$ cat src/rtl/multicycle_control_fsm.sv
// Multi-cycle CPU control sequencer: fetch/decode/execute/memory/writeback phases,
// memory handshake with wait timeout, retired-instruction counter and sticky trap.
module multicycle_control_fsm #(
    parameter int WAIT_LIMIT = 16,
    parameter int CNT_W      = 32
) (
    input  logic             clk,
    input  logic             reset,
    input  logic [6:0]       opcode,
    input  logic [2:0]       funct3,
    input  logic             funct7b5,
    input  logic             zero,
    input  logic             mem_ready,
    output logic             mem_req,
    output logic             mem_we,
    output logic             iord,
    output logic             ir_write,
    output logic             pc_write,
    output logic             pc_src,
    output logic             alu_src,
    output logic [3:0]       alu_control,
    output logic             reg_write,
    output logic             mem_to_reg,
    output logic             trap,
    output logic [CNT_W-1:0] retired,
    output logic [3:0]       state
);

    localparam int WCNT_W = $clog2(WAIT_LIMIT + 1);
    localparam logic [WCNT_W-1:0] WAIT_LAST = WCNT_W'(WAIT_LIMIT - 1);

    localparam logic [3:0] ALU_AND = 4'b0000;
    localparam logic [3:0] ALU_OR  = 4'b0001;
    localparam logic [3:0] ALU_ADD = 4'b0010;
    localparam logic [3:0] ALU_SUB = 4'b0110;
    localparam logic [3:0] ALU_SLT = 4'b0111;

    localparam logic [6:0] OP_R      = 7'b0110011;
    localparam logic [6:0] OP_I      = 7'b0010011;
    localparam logic [6:0] OP_LOAD   = 7'b0000011;
    localparam logic [6:0] OP_STORE  = 7'b0100011;
    localparam logic [6:0] OP_BRANCH = 7'b1100011;

    typedef enum logic [3:0] {
        S_FETCH    = 4'd0,
        S_DECODE   = 4'd1,
        S_EXEC_R   = 4'd2,
        S_EXEC_I   = 4'd3,
        S_MEM_ADDR = 4'd4,
        S_MEM_RD   = 4'd5,
        S_MEM_WR   = 4'd6,
        S_WB_ALU   = 4'd7,
        S_WB_MEM   = 4'd8,
        S_BRANCH   = 4'd9,
        S_TRAP     = 4'd15
    } state_t;

    state_t            state_q, state_d;
    logic [WCNT_W-1:0] wait_q, wait_d;
    logic [CNT_W-1:0]  retired_q, retired_d;
    logic              trap_q, trap_d;

    // Returns {legal, alu_control}; sub_sel is only meaningful for R-type.
    function automatic logic [4:0] alu_decode(input logic [2:0] f3, input logic sub_sel);
        logic [4:0] r;
        r = {1'b0, ALU_AND};
        case (f3)
            3'b000:  r = {1'b1, sub_sel ? ALU_SUB : ALU_ADD};
            3'b111:  r = {1'b1, ALU_AND};
            3'b110:  r = {1'b1, ALU_OR};
            3'b010:  r = {1'b1, ALU_SLT};
            default: r = {1'b0, ALU_AND};
        endcase
        return r;
    endfunction

    always_comb begin
        logic legal;
        legal       = 1'b0;
        state_d     = state_q;
        wait_d      = '0;
        retired_d   = retired_q;
        trap_d      = trap_q;
        mem_req     = 1'b0;
        mem_we      = 1'b0;
        iord        = 1'b0;
        ir_write    = 1'b0;
        pc_write    = 1'b0;
        pc_src      = 1'b0;
        alu_src     = 1'b0;
        alu_control = ALU_AND;
        reg_write   = 1'b0;
        mem_to_reg  = 1'b0;

        case (state_q)
            S_FETCH: begin
                mem_req = 1'b1;
                if (mem_ready) begin
                    ir_write = 1'b1;
                    pc_write = 1'b1;
                    state_d  = S_DECODE;
                end
            end
            S_DECODE: begin
                alu_control = ALU_ADD;
                case (opcode)
                    OP_R:               state_d = S_EXEC_R;
                    OP_I:               state_d = S_EXEC_I;
                    OP_LOAD, OP_STORE:  state_d = S_MEM_ADDR;
                    OP_BRANCH:          state_d = S_BRANCH;
                    default:            state_d = S_TRAP;
                endcase
            end
            S_EXEC_R: begin
                {legal, alu_control} = alu_decode(funct3, funct7b5);
                state_d = legal ? S_WB_ALU : S_TRAP;
            end
            S_EXEC_I: begin
                alu_src = 1'b1;
                {legal, alu_control} = alu_decode(funct3, 1'b0);
                state_d = legal ? S_WB_ALU : S_TRAP;
            end
            S_WB_ALU: begin
                reg_write = 1'b1;
                retired_d = retired_q + CNT_W'(1);
                state_d   = S_FETCH;
            end
            S_MEM_ADDR: begin
                alu_src     = 1'b1;
                alu_control = ALU_ADD;
                state_d     = (opcode == OP_LOAD) ? S_MEM_RD : S_MEM_WR;
            end
            S_MEM_RD: begin
                mem_req = 1'b1;
                iord    = 1'b1;
                if (mem_ready) state_d = S_WB_MEM;
            end
            S_MEM_WR: begin
                mem_req = 1'b1;
                mem_we  = 1'b1;
                iord    = 1'b1;
                if (mem_ready) begin
                    retired_d = retired_q + CNT_W'(1);
                    state_d   = S_FETCH;
                end
            end
            S_WB_MEM: begin
                reg_write  = 1'b1;
                mem_to_reg = 1'b1;
                retired_d  = retired_q + CNT_W'(1);
                state_d    = S_FETCH;
            end
            S_BRANCH: begin
                alu_control = ALU_SUB;
                pc_src      = 1'b1;
                pc_write    = zero;
                retired_d   = retired_q + CNT_W'(1);
                state_d     = S_FETCH;
            end
            S_TRAP:  state_d = S_TRAP;
            default: state_d = S_TRAP;
        endcase

        // A pending request that has used its whole wait budget traps instead of waiting again.
        if (mem_req && !mem_ready) begin
            if (wait_q == WAIT_LAST) state_d = S_TRAP;
            else                     wait_d  = wait_q + WCNT_W'(1);
        end

        if (state_d == S_TRAP) trap_d = 1'b1;

        if (reset) begin
            mem_req   = 1'b0;
            ir_write  = 1'b0;
            pc_write  = 1'b0;
            reg_write = 1'b0;
        end
    end

    always_ff @(posedge clk) begin
        if (reset) begin
            state_q   <= S_FETCH;
            wait_q    <= '0;
            retired_q <= '0;
            trap_q    <= 1'b0;
        end else begin
            state_q   <= state_d;
            wait_q    <= wait_d;
            retired_q <= retired_d;
            trap_q    <= trap_d;
        end
    end

    assign state   = state_q;
    assign trap    = trap_q;
    assign retired = retired_q;

endmodule
$ cat config.mk
export PLATFORM = asap7
export DESIGN_NAME = multicycle_control_fsm
export DESIGN_NICKNAME = d
export VERILOG_FILES = /design/src/rtl/multicycle_control_fsm.sv
export SDC_FILE = /design/constraint.sdc
export NUM_CORES = 1
export LEC_CHECK = 0
export BUFFER_PORTS_ARGS = -buffer_cell BUFx2_ASAP7_75t_R
export CAP_MARGIN = 10
export CORE_MARGIN = 0.5
export CORE_UTILIZATION = 48
export CORNER = TC
export DETAILED_ROUTE_END_ITERATION = 16
export GPL_TIMING_DRIVEN = 0
export HOLD_SLACK_MARGIN = 6.0
export PLACE_DENSITY = 0.75
export SLEW_MARGIN = 40
export SYNTH_ARGS = -nofsm -noshare
export SYNTH_HDL_FRONTEND = slang
export SYNTH_SLANG_ARGS = --single-unit
$ cat constraint.sdc
# times in ps, capacitances in fF
create_clock -name clk -period 300 [get_ports clk]
set_input_delay 30 -clock clk [delete_from_list [all_inputs] [get_ports clk]]
set_output_delay 30 -clock clk [all_outputs]
set_load 1 [all_outputs]
== Word-level counts from Yosys, hierarchy flattened ==
Index checks and enable logic that the tools add are counted.
Word-level totals
  word-level logic and storage cells: 73
  input port bits: 15
  bits in registers: 42
  output and inout bits: 50
Cells by class
  reduce and logical (&&, ||, !) cells: 14
  equal/unequal tests: 20
  add/sub/neg operators: 2
  multiplexer cells: 32
  bitwise operators: 1
Operator list (count)
  $pmux 32 s2: 1
  $pmux 5 s4: 2
  $add 32x1->32 const B: 1
  $mux 32: 1
  $pmux 4 s4: 2
  $pmux 4 s8: 1
  $mux 4: 7
  $eq 4x3->1 const B: 4
  $eq 7x6->1 const B: 2
  $mux 1: 13
  $eq 4x4->1 const B: 3
  $mux 5: 2
  $reduce_or 2->1: 5
  $reduce_or 3->1: 3
  $eq 4x2->1 const B: 2
  $eq 7x2->1 const B: 1
  $eq 7x5->1 const B: 1
  $eq 7x7->1 const B: 1
  $eq 3x3->1 const B: 2
  $add 5x1->5 const B: 1
  $eq 5x4->1 const B: 1
  $eq 4x1->1 const B: 1
  $logic_not 4->1: 1
  $eq 3x2->1 const B: 1
  other kinds (10): 10

== Longest topological paths before layout ==
Gate-level depths: netlist of the first run.
  depth in word-level cells: 8
  mapped depth: 9
  depth with buffers taken out: 6

== Worst setup path after synthesis of the first run ==
Ideal clock, no wire load.
  path type: flip-flop to flip-flop
  start point: register retired_q[5] (netlist: retired[5])
  end point: register retired_q[24] (netlist: retired[24])
  buffers on the path: 2
  required time: 278.4 ps
  period minus slack after synthesis: 306.6 ps
  arrival time: 285.0 ps
  path slack: -6.6 ps
  setup time: 21.6 ps
  cell stages (with the launch flop): 8
  path through: DFFHQNx1 > OR3x1 > OR4x2 > OR4x1 > BUFx6f > BUFx12f > OR3x1 > AOI21x1
On the way
  word-level cells in the longest chain between the ends: 3
RTL lines
  from (decl): line 60  | logic [CNT_W-1:0] retired_q, retired_d;
  from (signal assigned): line 189  | retired_q <= retired_d;
  $add 32x1->32 (*)
  $mux 32: line 142  | if (mem_ready) begin
  $pmux 32 s2 (*): line 95  | case (state_q)
Mark *: on every way between the ends. The rest lies on a longest branch, timed or not. The select of a mux whose other input is x is not followed.
A chain may end at the register's enable or synchronous reset.

== Worst setup path in the final report of the first run ==
  start point: register retired_q[5] (netlist: retired[5])
  end point: register retired_q[19] (netlist: retired[19])
Same word-level chain as after synthesis.

==> flow_metrics.py, run 1 <==
metrics = {
    "status": {
        "run_status": "completed",
    },
    "final_layout": {
        "areaGrowthSynthToFinish_pct": 24.5,
        "post-route-cell-area_um2": 47.2,
        "antennaDiodeCount": 0,
        "layout.cells.non_filler": 472,
        "drive_gt1_frac": 0.422,
        "nets": 423,
    },
    "cts": {
        "clk_pin_slew_worst_paths_ps": 40,
        "cts_root_buf": "BUFx2",
        "cts_buffer_depth": 2,
        "cts_htree_levels": 2,
        "clock_latency_ps": 55,
        "numCtsBuffers": 5,
        "cts_sinks": 42,
        "cts_tree": "done",
    },
    "sta": {
        "fmax_mhz": 3390,
        "setup_viol": 0,
        "fin_crit_ps": 295,
        "worst_pin_slew_ps": 77.3,
        "rsz0062_at_grt": "yes",
        "slew_headroom": 0.758,
        "drv_slew": 0,
        "skew_ps": 5.60,
        "fin_crit_sh": 0.983,
        "hold_violations": 0,
        "layout_setup_ws_ps": 4.98,
    },
    "logic_synthesis": {
        "yosysWarnings": 1,
        "synth_top_area_share": 0.323,
        "synth.distinct_cells": 37,
        "synth_nets": 334,
        "synthFlopType": "DFFHQNx1",
        "async_flop_share": 0,
        "syn_area_um2": 37.9,
        "ys_seq_elements": 42,
        "ys_seq_area_frac": 0.323,
        "synth_top_area_cell": "DFFHQNx1",
        "avgSynthCellArea_um2": 0.119,
        "synthCells": 319,
        "ys_top_cells_by_area": "DFFHQNx1 (32%), AND3x1 (7.2%), OR3x1 (7.2%), INVx1 (5.4%), NAND2x1 (3.9%)",
    },
    "setup_path": {
        "path_cells": "OR3x1 -> OR4x2 -> BUFx3 -> NOR3x1 -> AND5x1 -> AO21x1",
        "worstSetupStartpointType": "flip-flop",
        "slowest_delay_ps": 61,
        "crit_slowest_cell": "DFFHQNx1",
        "cp_num_buf_inv": 1,
        "startpoint": "retired[5]$_SDFFE_PP0P_",
        "critPathCaptureType": "flip-flop",
        "worst_ep_required_time_ps": 344,
        "worstPathMaxFanout": 8,
        "cp_top_family": "simple AND/OR/NAND/NOR gates",
        "reg2reg_from": "retired[5]$_SDFFE_PP0P_",
        "worstSetupPathType": "flip-flop to flip-flop",
        "cp.arrival_ps": 339,
    },
    "drt": {
        "drc_errors": 0,
        "wl_per_cell_um": 1.64,
        "first_pass_iters": 4,
        "ant_nets": 0,
        "drtIter0Drc": 55,
        "routed_wl_um": 773,
        "via_per_inst": 6.69,
        "num_vias": 3158,
    },
    "hold_path": {
        "min_path_type": "input pin to flip-flop",
        "hp-start": "reset",
    },
    "power_and_ir_drop": {
        "peakVddDrop_v": 0.00328,
        "power.density_mw_per_mm2": 11600,
        "fin_total_pwr_uw": 549,
        "p_leak_nw": 47.5,
    },
    "place": {
        "port_buffers": 61,
        "place.gp.congestion": 0.564,
        "dp_hpwl_um": 579,
        "dp.cells": 444,
        "dpl_worst_slack_ps": -14.4,
        "place_area_um2": 44.2,
    },
    "job": {
        "maxCapViolations": 0,
    },
    "grt": {
        "grt_pass1_wl_um": 1260,
        "grt-ovfl-total": 0,
        "grt_max_degree": 13,
        "grt.total_usage": 0.0972,
        "grt_pass1_vias": 2945,
    },
    "floorplan": {
        "core_area_um2": 76.0,
        "start_util": 0.498,
        "io_pins": 65,
        "dieHeight_um": 9.89,
        "die_area_um2": 97.7,
        "fp.dieW_um": 9.89,
        "std_cell_rows": 32,
    },
}
## stage by stage
stage               hold slack [ps]  TNS (ps)  utilization
floorplan                      50.5         0            -
global placement               52.8     -79.4        0.581
detailed placement             53.4     -82.6        0.581
CTS                            13.0    -0.400        0.603
global route                   12.5     -2.96        0.621
finish                         14.3         0        0.621
## sequential cells by signal, indices dropped and copies added (netlist names)
register / count
retired: 32
wait_q: 5
trap: 1
state: 4
## routing by layer
layer,routed length [um],global-route usage,share of wire
M2,306,0.226,0.40
M5,25,0.0250,0.032
M7,0,0,0
M3,373,0.190,0.48
M6,0,0,0
M4,68,0.0332,0.088
## repair_timing
| action | 4_1_cts | 5_1_grt |
|---|---|---|
| resized for setup | 8 | 8 |
| setup buffers | 9 | 11 |
| setup endpoints to repair | 20 | 14 |
| endpoints found under the hold margin | 5 | 0 |
| hold buffers | 1 | 0 |
| pin swaps | 1 | 3 |
## cell families after synthesis
logic type,count (synthesis),share of synthesized area
simple gates,146,0.360
other cells,1,0.00115
buf+inv,67,0.103
flops,42,0.323
xor+xnor,7,0.0296
compound gates,56,0.184
## final cells by class
type                    count  area (um2)
inverters                  51        2.30
clock inverters             1      0.0729
flip-flops and latches     42        12.3
multi-input cells         209        22.0
clock buffers               6       0.481
plain buffers              16        1.81
repair buffers             82        6.34
well taps                  64        1.87
tie cells                   1      0.0437
fillers                   417        28.9
## cell usage after synthesis (2+ instances only)
cell      number
AND2x2        16
AND3x1        31
AND4x1         4
AND5x1         2
AO21x1         9
AO22x1         2
AO31x2         3
AO32x1         3
AOI21x1        4
BUFx2         11
BUFx6f         3
DFFHQNx1      42
INVx1         47
INVx2          3
NAND2x1       17
NOR2x1        10
NOR3x1         4
OA211x2        3
OA21x2        12
OA31x2         2
OAI21x1       12
OAI22x1        2
OR2x2          9
OR3x1         31
OR4x1         13
OR4x2          2
OR5x1          7
XNOR2x2        6
## cells in the final DEF, fill, tap and decap left out, types with 3 or more instances in the layout
cell type  count
BUFx2         74
NOR3x1         4
AND2x2        15
AND4x1         4
NAND2x1       17
OR4x1         13
BUFx6f         7
XNOR2x2        6
OA21x2        12
OR5x1          7
INVx1         47
AO31x2         3
AOI21x1        4
INVx2          3
NOR2x1         9
AND3x1        29
OAI21x1       12
DFFHQNx2       3
AO21x1         9
BUFx3         21
OA211x2        3
OR3x1         30
AO32x1         3
DFFHQNx1      39
OR2x2          9
## path summary, 6_finish.rpt
kind	to	slack, ps	depth (start not counted)
worst max-delay path	retired[19]$_SDFFE_PP0P_	5	6
worst min-delay path	retired[24]$_SDFFE_PP0P_	14	3
worst max register to register	retired[19]$_SDFFE_PP0P_	5	6
worst min register to register	trap$_SDFFE_PP0P_	52	1
## where the power goes
part | internal, mW | switching (mW)
registers | 0.189 | 0.0126
logic | 0.140 | 0.130
clock network | 0.0246 | 0.0530
total | 0.354 | 0.196
## worst register-to-register path, stage by stage (launching register included)
cell      delay [ps]
DFFHQNx1          61
OR3x1             40
OR4x2             48
BUFx3             25
NOR3x1            42
AND5x1            52
AO21x1            18
Power figures use the tool's default switching activity.
==> run 2: changes to the inputs <==
==> constraint.sdc (replaced) <==
# times in ps, capacitances in fF
create_clock -name clk -period 300 [get_ports clk]
set_input_delay 30 -clock clk [delete_from_list [all_inputs] [get_ports clk]]
set_output_delay 30 -clock clk [all_outputs]
set_load 5 [all_outputs]
==> run 2 against run 1 <==
  * The run now ends with setup timing unresolved
  * Combinational power increased by 20%
  * First-iteration DRC count increased by 40%
  * Total power increased by 9.4%
  * Clock power grew 1%
  * Largest cell class unchanged
  * Critical endpoint is now pc_write
==> flow_metrics.py, run 2 (synthesis results as in run 1) <==
metrics = {
    "sta": {
        "worst_pin_slew_ps": 74.5,
        "drv_slew": 0,
        "layout_setup_ws_ps": -0.702,
        "hold_violations": 0,
        "tns_ps": -0.702,
        "fin_crit_sh": 1.00,
        "setup_viol": 1,
        "rsz0062_at_grt": "yes",
        "fmax_mhz": 3330,
        "slew_headroom": 0.767,
        "fin_crit_ps": 301,
        "skew_ps": 5.84,
    },
    "final_layout": {
        "final_cell_mix": "BUFx2 (71), INVx1 (45), DFFHQNx1 (40)",
        "antennaDiodeCount": 0,
        "multi_input_area_um2": 22.1,
        "nets": 425,
        "largest_register_ff_count": 32,
        "post-route-cell-area_um2": 47.5,
        "drive_gt1_frac": 0.432,
        "areaGrowthSynthToFinish_pct": 25.4,
        "final_common_cell": "BUFx2",
        "nFillCells": 470,
        "regArea_um2": 12.3,
    },
    "setup_path": {
        "cp_top_family": "simple AND/OR/NAND/NOR gates",
        "reg2reg_from": "state[1]$_SDFF_PP0_",
        "worstSetupPathType": "flip-flop to output pin",
        "slowest_delay_ps": 65,
        "worst_ep_required_time_ps": 270,
        "worstSetupStartpointType": "flip-flop",
        "critPathCaptureType": "output pin",
        "path_cells": "BUFx3 -> AND2x4 -> AND3x4 -> AO32x1 -> AND2x2 -> BUFx6f",
        "crit_slowest_cell": "DFFHQNx1",
        "startpoint": "state[1]$_SDFF_PP0_",
        "reg2reg_slack_ps": 1,
        "worstPathMaxFanout": 4,
        "cp_num_buf_inv": 2,
        "cp.arrival_ps": 271,
    },
    "drt": {
        "drtIter0Drc": 77,
        "via_per_inst": 6.68,
        "wl_per_cell_um": 1.64,
        "dr_wl_m3_um": 391,
        "num_vias": 3168,
        "ant_nets": 0,
        "wl_m4_um": 58,
        "routed.top_layer": "M5",
        "m2_length_um": 303,
        "drc_errors": 0,
        "first_pass_iters": 3,
        "routed_wl_um": 778,
    },
    "grt": {
        "grt.total_usage": 0.0977,
        "grt_pass1_wl_um": 1280,
        "grt_max_degree": 13,
        "grt_pass1_vias": 3003,
        "grt-ovfl-total": 0,
    },
    "power_and_ir_drop": {
        "p_comb_frac": 0.540,
        "p_seq_frac": 0.330,
        "switching_share": 0.401,
        "p_int_uw": 360,
        "power.density_mw_per_mm2": 12600,
        "p_leak_nw": 48.0,
        "peakVddDrop_v": 0.00353,
        "power.switching_uw": 241,
        "fin_total_pwr_uw": 601,
        "clkPwrFrac": 0.131,
    },
    "cts": {
        "clk_pin_slew_worst_paths_ps": 41,
        "cts_buffer_depth": 2,
        "cts_tree": "done",
        "cts_htree_levels": 2,
        "clock_latency_ps": 55,
        "cts_sinks": 42,
        "numCtsBuffers": 5,
        "cts_root_buf": "BUFx2",
    },
    "hold_path": {
        "hp-start": "reset",
        "min_path_type": "input pin to flip-flop",
    },
    "place": {
        "dpl_worst_slack_ps": -15.0,
        "place_area_um2": 44.3,
        "dp_hpwl_um": 578,
        "port_buffers": 61,
        "place.gp.congestion": 0.557,
    },
    "floorplan": {
        "start_util": 0.498,
        "io_pins": 65,
        "std_cell_rows": 32,
        "die_area_um2": 97.7,
        "fp.dieW_um": 9.89,
        "core_area_um2": 76.0,
        "dieHeight_um": 9.89,
    },
    "job": {
        "maxCapViolations": 0,
    },
    "status": {
        "violations": "setup timing",
        "run_status": "complete, but fails checks",
    },
}
run 2: cell count changes in the layout (fill, tap and decap cells not counted), moves of 2 or more:
cell    before  now
OR3x1       30   28
BUFx4f       1    3
BUFx6f       7    5
BUFx3       21   26
BUFx2       74   71
INVx1       47   45
OR3x2        1    3
run 2: cell type report:
type | count | area share
clock inverter | 1 | 0.00153
clock buffer | 6 | 0.0101
inverter | 51 | 0.0497
sequential | 42 | 0.258
timing repair buffer | 84 | 0.140
tie | 1 | 0.000920
multi-input combinational | 209 | 0.465
buffer | 16 | 0.0350
tap | 64 | 0.0393
run 2: stage by stage:
step,std cells,utilization,hold WS [ps]
6_report,474,0.625,13.6
5_1_grt,474,0.625,13.7
4_1_cts,466,0.613,13.3
3_5_place_dp,444,0.583,53.3
3_3_place_gp,444,0.583,53.1
2_1_floorplan,319,-,50.5
run 2: worst paths after layout:
kind                         endpoint  depth (start not counted)
max                          pc_write                          6
min          retired[22]$_SDFFE_PP0P_                          3
max reg2reg  retired[24]$_SDFFE_PP0P_                          9
min reg2reg         trap$_SDFFE_PP0P_                          1
run 2: what timing repair did:
action	in CTS	in global routing
resized for setup	13	12
pin swaps	3	4
setup endpoints to repair	17	13
gates cloned	0	1
endpoints found under the hold margin	5	0
setup buffers	14	7
hold buffers	1	0
run 2: worst register-to-register path: stages, from the launching register on:
cell      delay (ps)
DFFHQNx1          65
BUFx3             30
INVx4              9
AND3x4            32
AOI22x1           18
OR4x1             44
BUFx6f            24
BUFx12f           21
OR3x1             30
AOI21x1           14
run 2: metal layers:
metal  vias up  global-route usage
M7           -                   0
M6           0                   0
M5           0              0.0241
M4          41              0.0249
M3         175               0.201
M2        1673               0.223
M1        1279                   -
run 2: power by group through the flow:
stage / clock network [mW] / logic, mW / registers, mW
floorplan: 0 / 0.229 / 0.208
global placement: 0 / 0.278 / 0.210
detailed placement: 0 / 0.278 / 0.210
CTS: 0.0793 / 0.310 / 0.198
global route: 0.0829 / 0.336 / 0.199
finish: 0.0786 / 0.324 / 0.198
==> run 3: changes to the inputs <==
- CORE_ASPECT_RATIO: unset -> 0.5
==> run 3 against run 2 <==
  * The flow now finishes without violations
  * Clock skew fell by 1.9 ps
  * Cell count is 3.4% lower
  * Non-clock buffer count is 1 higher
  * Highest routed layer unchanged
  * Total power rose by 8.4%
  * Critical path type is now flip-flop to flip-flop
==> flow_metrics.py, run 3 (synthesis results as in run 1) <==
metrics = {
    "status": {
        "run_status": "completed",
    },
    "grt": {
        "grt_max_degree": 13,
        "grt.total_usage": 0.0961,
        "grt_pass1_wl_um": 1220,
        "grt-ovfl-total": 0,
        "grt_pass1_vias": 2891,
    },
    "cts": {
        "cts_tree": "done",
        "cts_htree_levels": 2,
        "cts_sinks": 42,
        "clock_latency_ps": 57,
        "clk_pin_slew_worst_paths_ps": 24,
        "cts_buffer_depth": 2,
        "cts_root_buf": "BUFx4",
        "numCtsBuffers": 5,
    },
    "floorplan": {
        "fp.dieW_um": 13.6,
        "io_pins": 65,
        "std_cell_rows": 23,
        "die_area_um2": 98.8,
        "dieHeight_um": 7.28,
        "start_util": 0.489,
        "core_area_um2": 77.5,
    },
    "sta": {
        "fin_crit_ps": 297,
        "worst_pin_slew_ps": 73.9,
        "fin_crit_sh": 0.992,
        "skew_ps": 3.95,
        "drv_slew": 0,
        "fmax_mhz": 3360,
        "rsz0062_at_grt": "yes",
        "hold_violations": 0,
        "setup_viol": 0,
        "slew_headroom": 0.769,
        "tns_ps": 0,
    },
    "final_layout": {
        "layout.cells.non_filler": 458,
        "final_cell_mix": "BUFx2 (68), INVx1 (47), DFFHQNx1 (40)",
        "post-route-cell-area_um2": 47.5,
        "post-route-util": 0.613,
        "nets": 426,
        "nFillCells": 417,
        "antennaDiodeCount": 0,
        "multi_input_area_um2": 22.1,
        "areaGrowthSynthToFinish_pct": 25.3,
        "final_common_cell": "BUFx2",
        "largest_register_ff_count": 32,
        "regArea_um2": 12.3,
        "drive_gt1_frac": 0.430,
    },
    "drt": {
        "drtIter0Drc": 100,
        "ant_nets": 0,
        "wl_m4_um": 56,
        "dr_wl_m3_um": 375,
        "routed.top_layer": "M5",
        "via_per_inst": 6.85,
        "first_pass_iters": 3,
        "num_vias": 3137,
        "routed_wl_um": 777,
        "m2_length_um": 318,
        "wl_per_cell_um": 1.70,
        "drc_errors": 0,
    },
    "hold_path": {
        "min_path_type": "input pin to flip-flop",
    },
    "setup_path": {
        "worstSetupStartpointType": "flip-flop",
        "cp.arrival_ps": 351,
        "critPathCaptureType": "flip-flop",
        "worstSetupPathType": "flip-flop to flip-flop",
        "worstPathMaxFanout": 10,
        "slowest_delay_ps": 76,
        "crit_slowest_cell": "DFFHQNx2",
        "path_cells": "INVx2 -> AND3x4 -> AOI22x1 -> BUFx6f -> OR3x1 -> BUFx6f -> OR4x1 -> AO21x1",
        "crit_top_cell": "BUFx6f",
        "worst_ep_required_time_ps": 353,
    },
    "place": {
        "dp_hpwl_um": 572,
        "place_area_um2": 43.8,
        "place.gp.congestion": 0.529,
        "dp.cells": 426,
        "port_buffers": 61,
    },
    "power_and_ir_drop": {
        "p_leak_nw": 48.5,
        "power.density_mw_per_mm2": 13700,
        "fin_total_pwr_uw": 652,
        "peakVddDrop_v": 0.00651,
    },
    "job": {
        "maxCapViolations": 0,
    },
}
-- run 3: what timing repair did --
item / 4_1_cts / 5_1_grt
endpoints found under the setup margin: 13 / 13
gates resized for setup: 14 / 7
endpoints found under the hold margin: 4 / 0
pin swaps: 1 / 5
hold buffers: 1 / 0
setup buffers: 8 / 15
-- run 3: per-layer routing --
layer / global-route usage / vias to the layer above
M2: 0.220 / 1653
M4: 0.0250 / 39
M1: - / 1282
M6: 0 / 0
M7: 0 / -
M5: 0.0266 / 0
M3: 0.195 / 163
-- run 3: layout make-up --
type | count | area share
plain buffers | 16 | 0.0393
clock buffers | 8 | 0.0190
inverters | 51 | 0.0488
multi-input cells | 209 | 0.466
flip-flops and latches | 42 | 0.258
well taps | 46 | 0.0282
tie cells | 1 | 0.000921
repair buffers | 85 | 0.140
-- run 3: final timing paths --
check        slack, ps                 from                       end  cells after the start
max reg2reg          3  state[2]$_SDFF_PP0_  retired[19]$_SDFFE_PP0P_                      8
max                  3  state[2]$_SDFF_PP0_  retired[19]$_SDFFE_PP0P_                      8
min                 19                reset         trap$_SDFFE_PP0P_                      3
min reg2reg         53    trap$_SDFFE_PP0P_         trap$_SDFFE_PP0P_                      1
-- run 3: through the flow --
stage          worst slack (ps)  hold WS [ps]
2_1_floorplan            -0.443          50.5
3_3_place_gp              -11.9          52.3
3_5_place_dp              -13.1          53.6
4_1_cts                   0.358          18.8
5_1_grt                   -4.84          18.5
6_report                   2.51          18.6
-- run 3: critical path: cells and delay by family, from the launching register on --
kind | cells | cell delay (ps)
AO/OA/AOI/OAI | 2 | 39
AND/OR/NAND/NOR | 3 | 104
buffers and inverters | 3 | 70
flip-flops | 1 | 76
-- run 3: power by group --
group          switching [mW]  total (mW)  internal [mW]
sequential             0.0139       0.203          0.189
combinational           0.180       0.343          0.163
clock                  0.0524       0.106         0.0535
total                   0.246       0.652          0.406
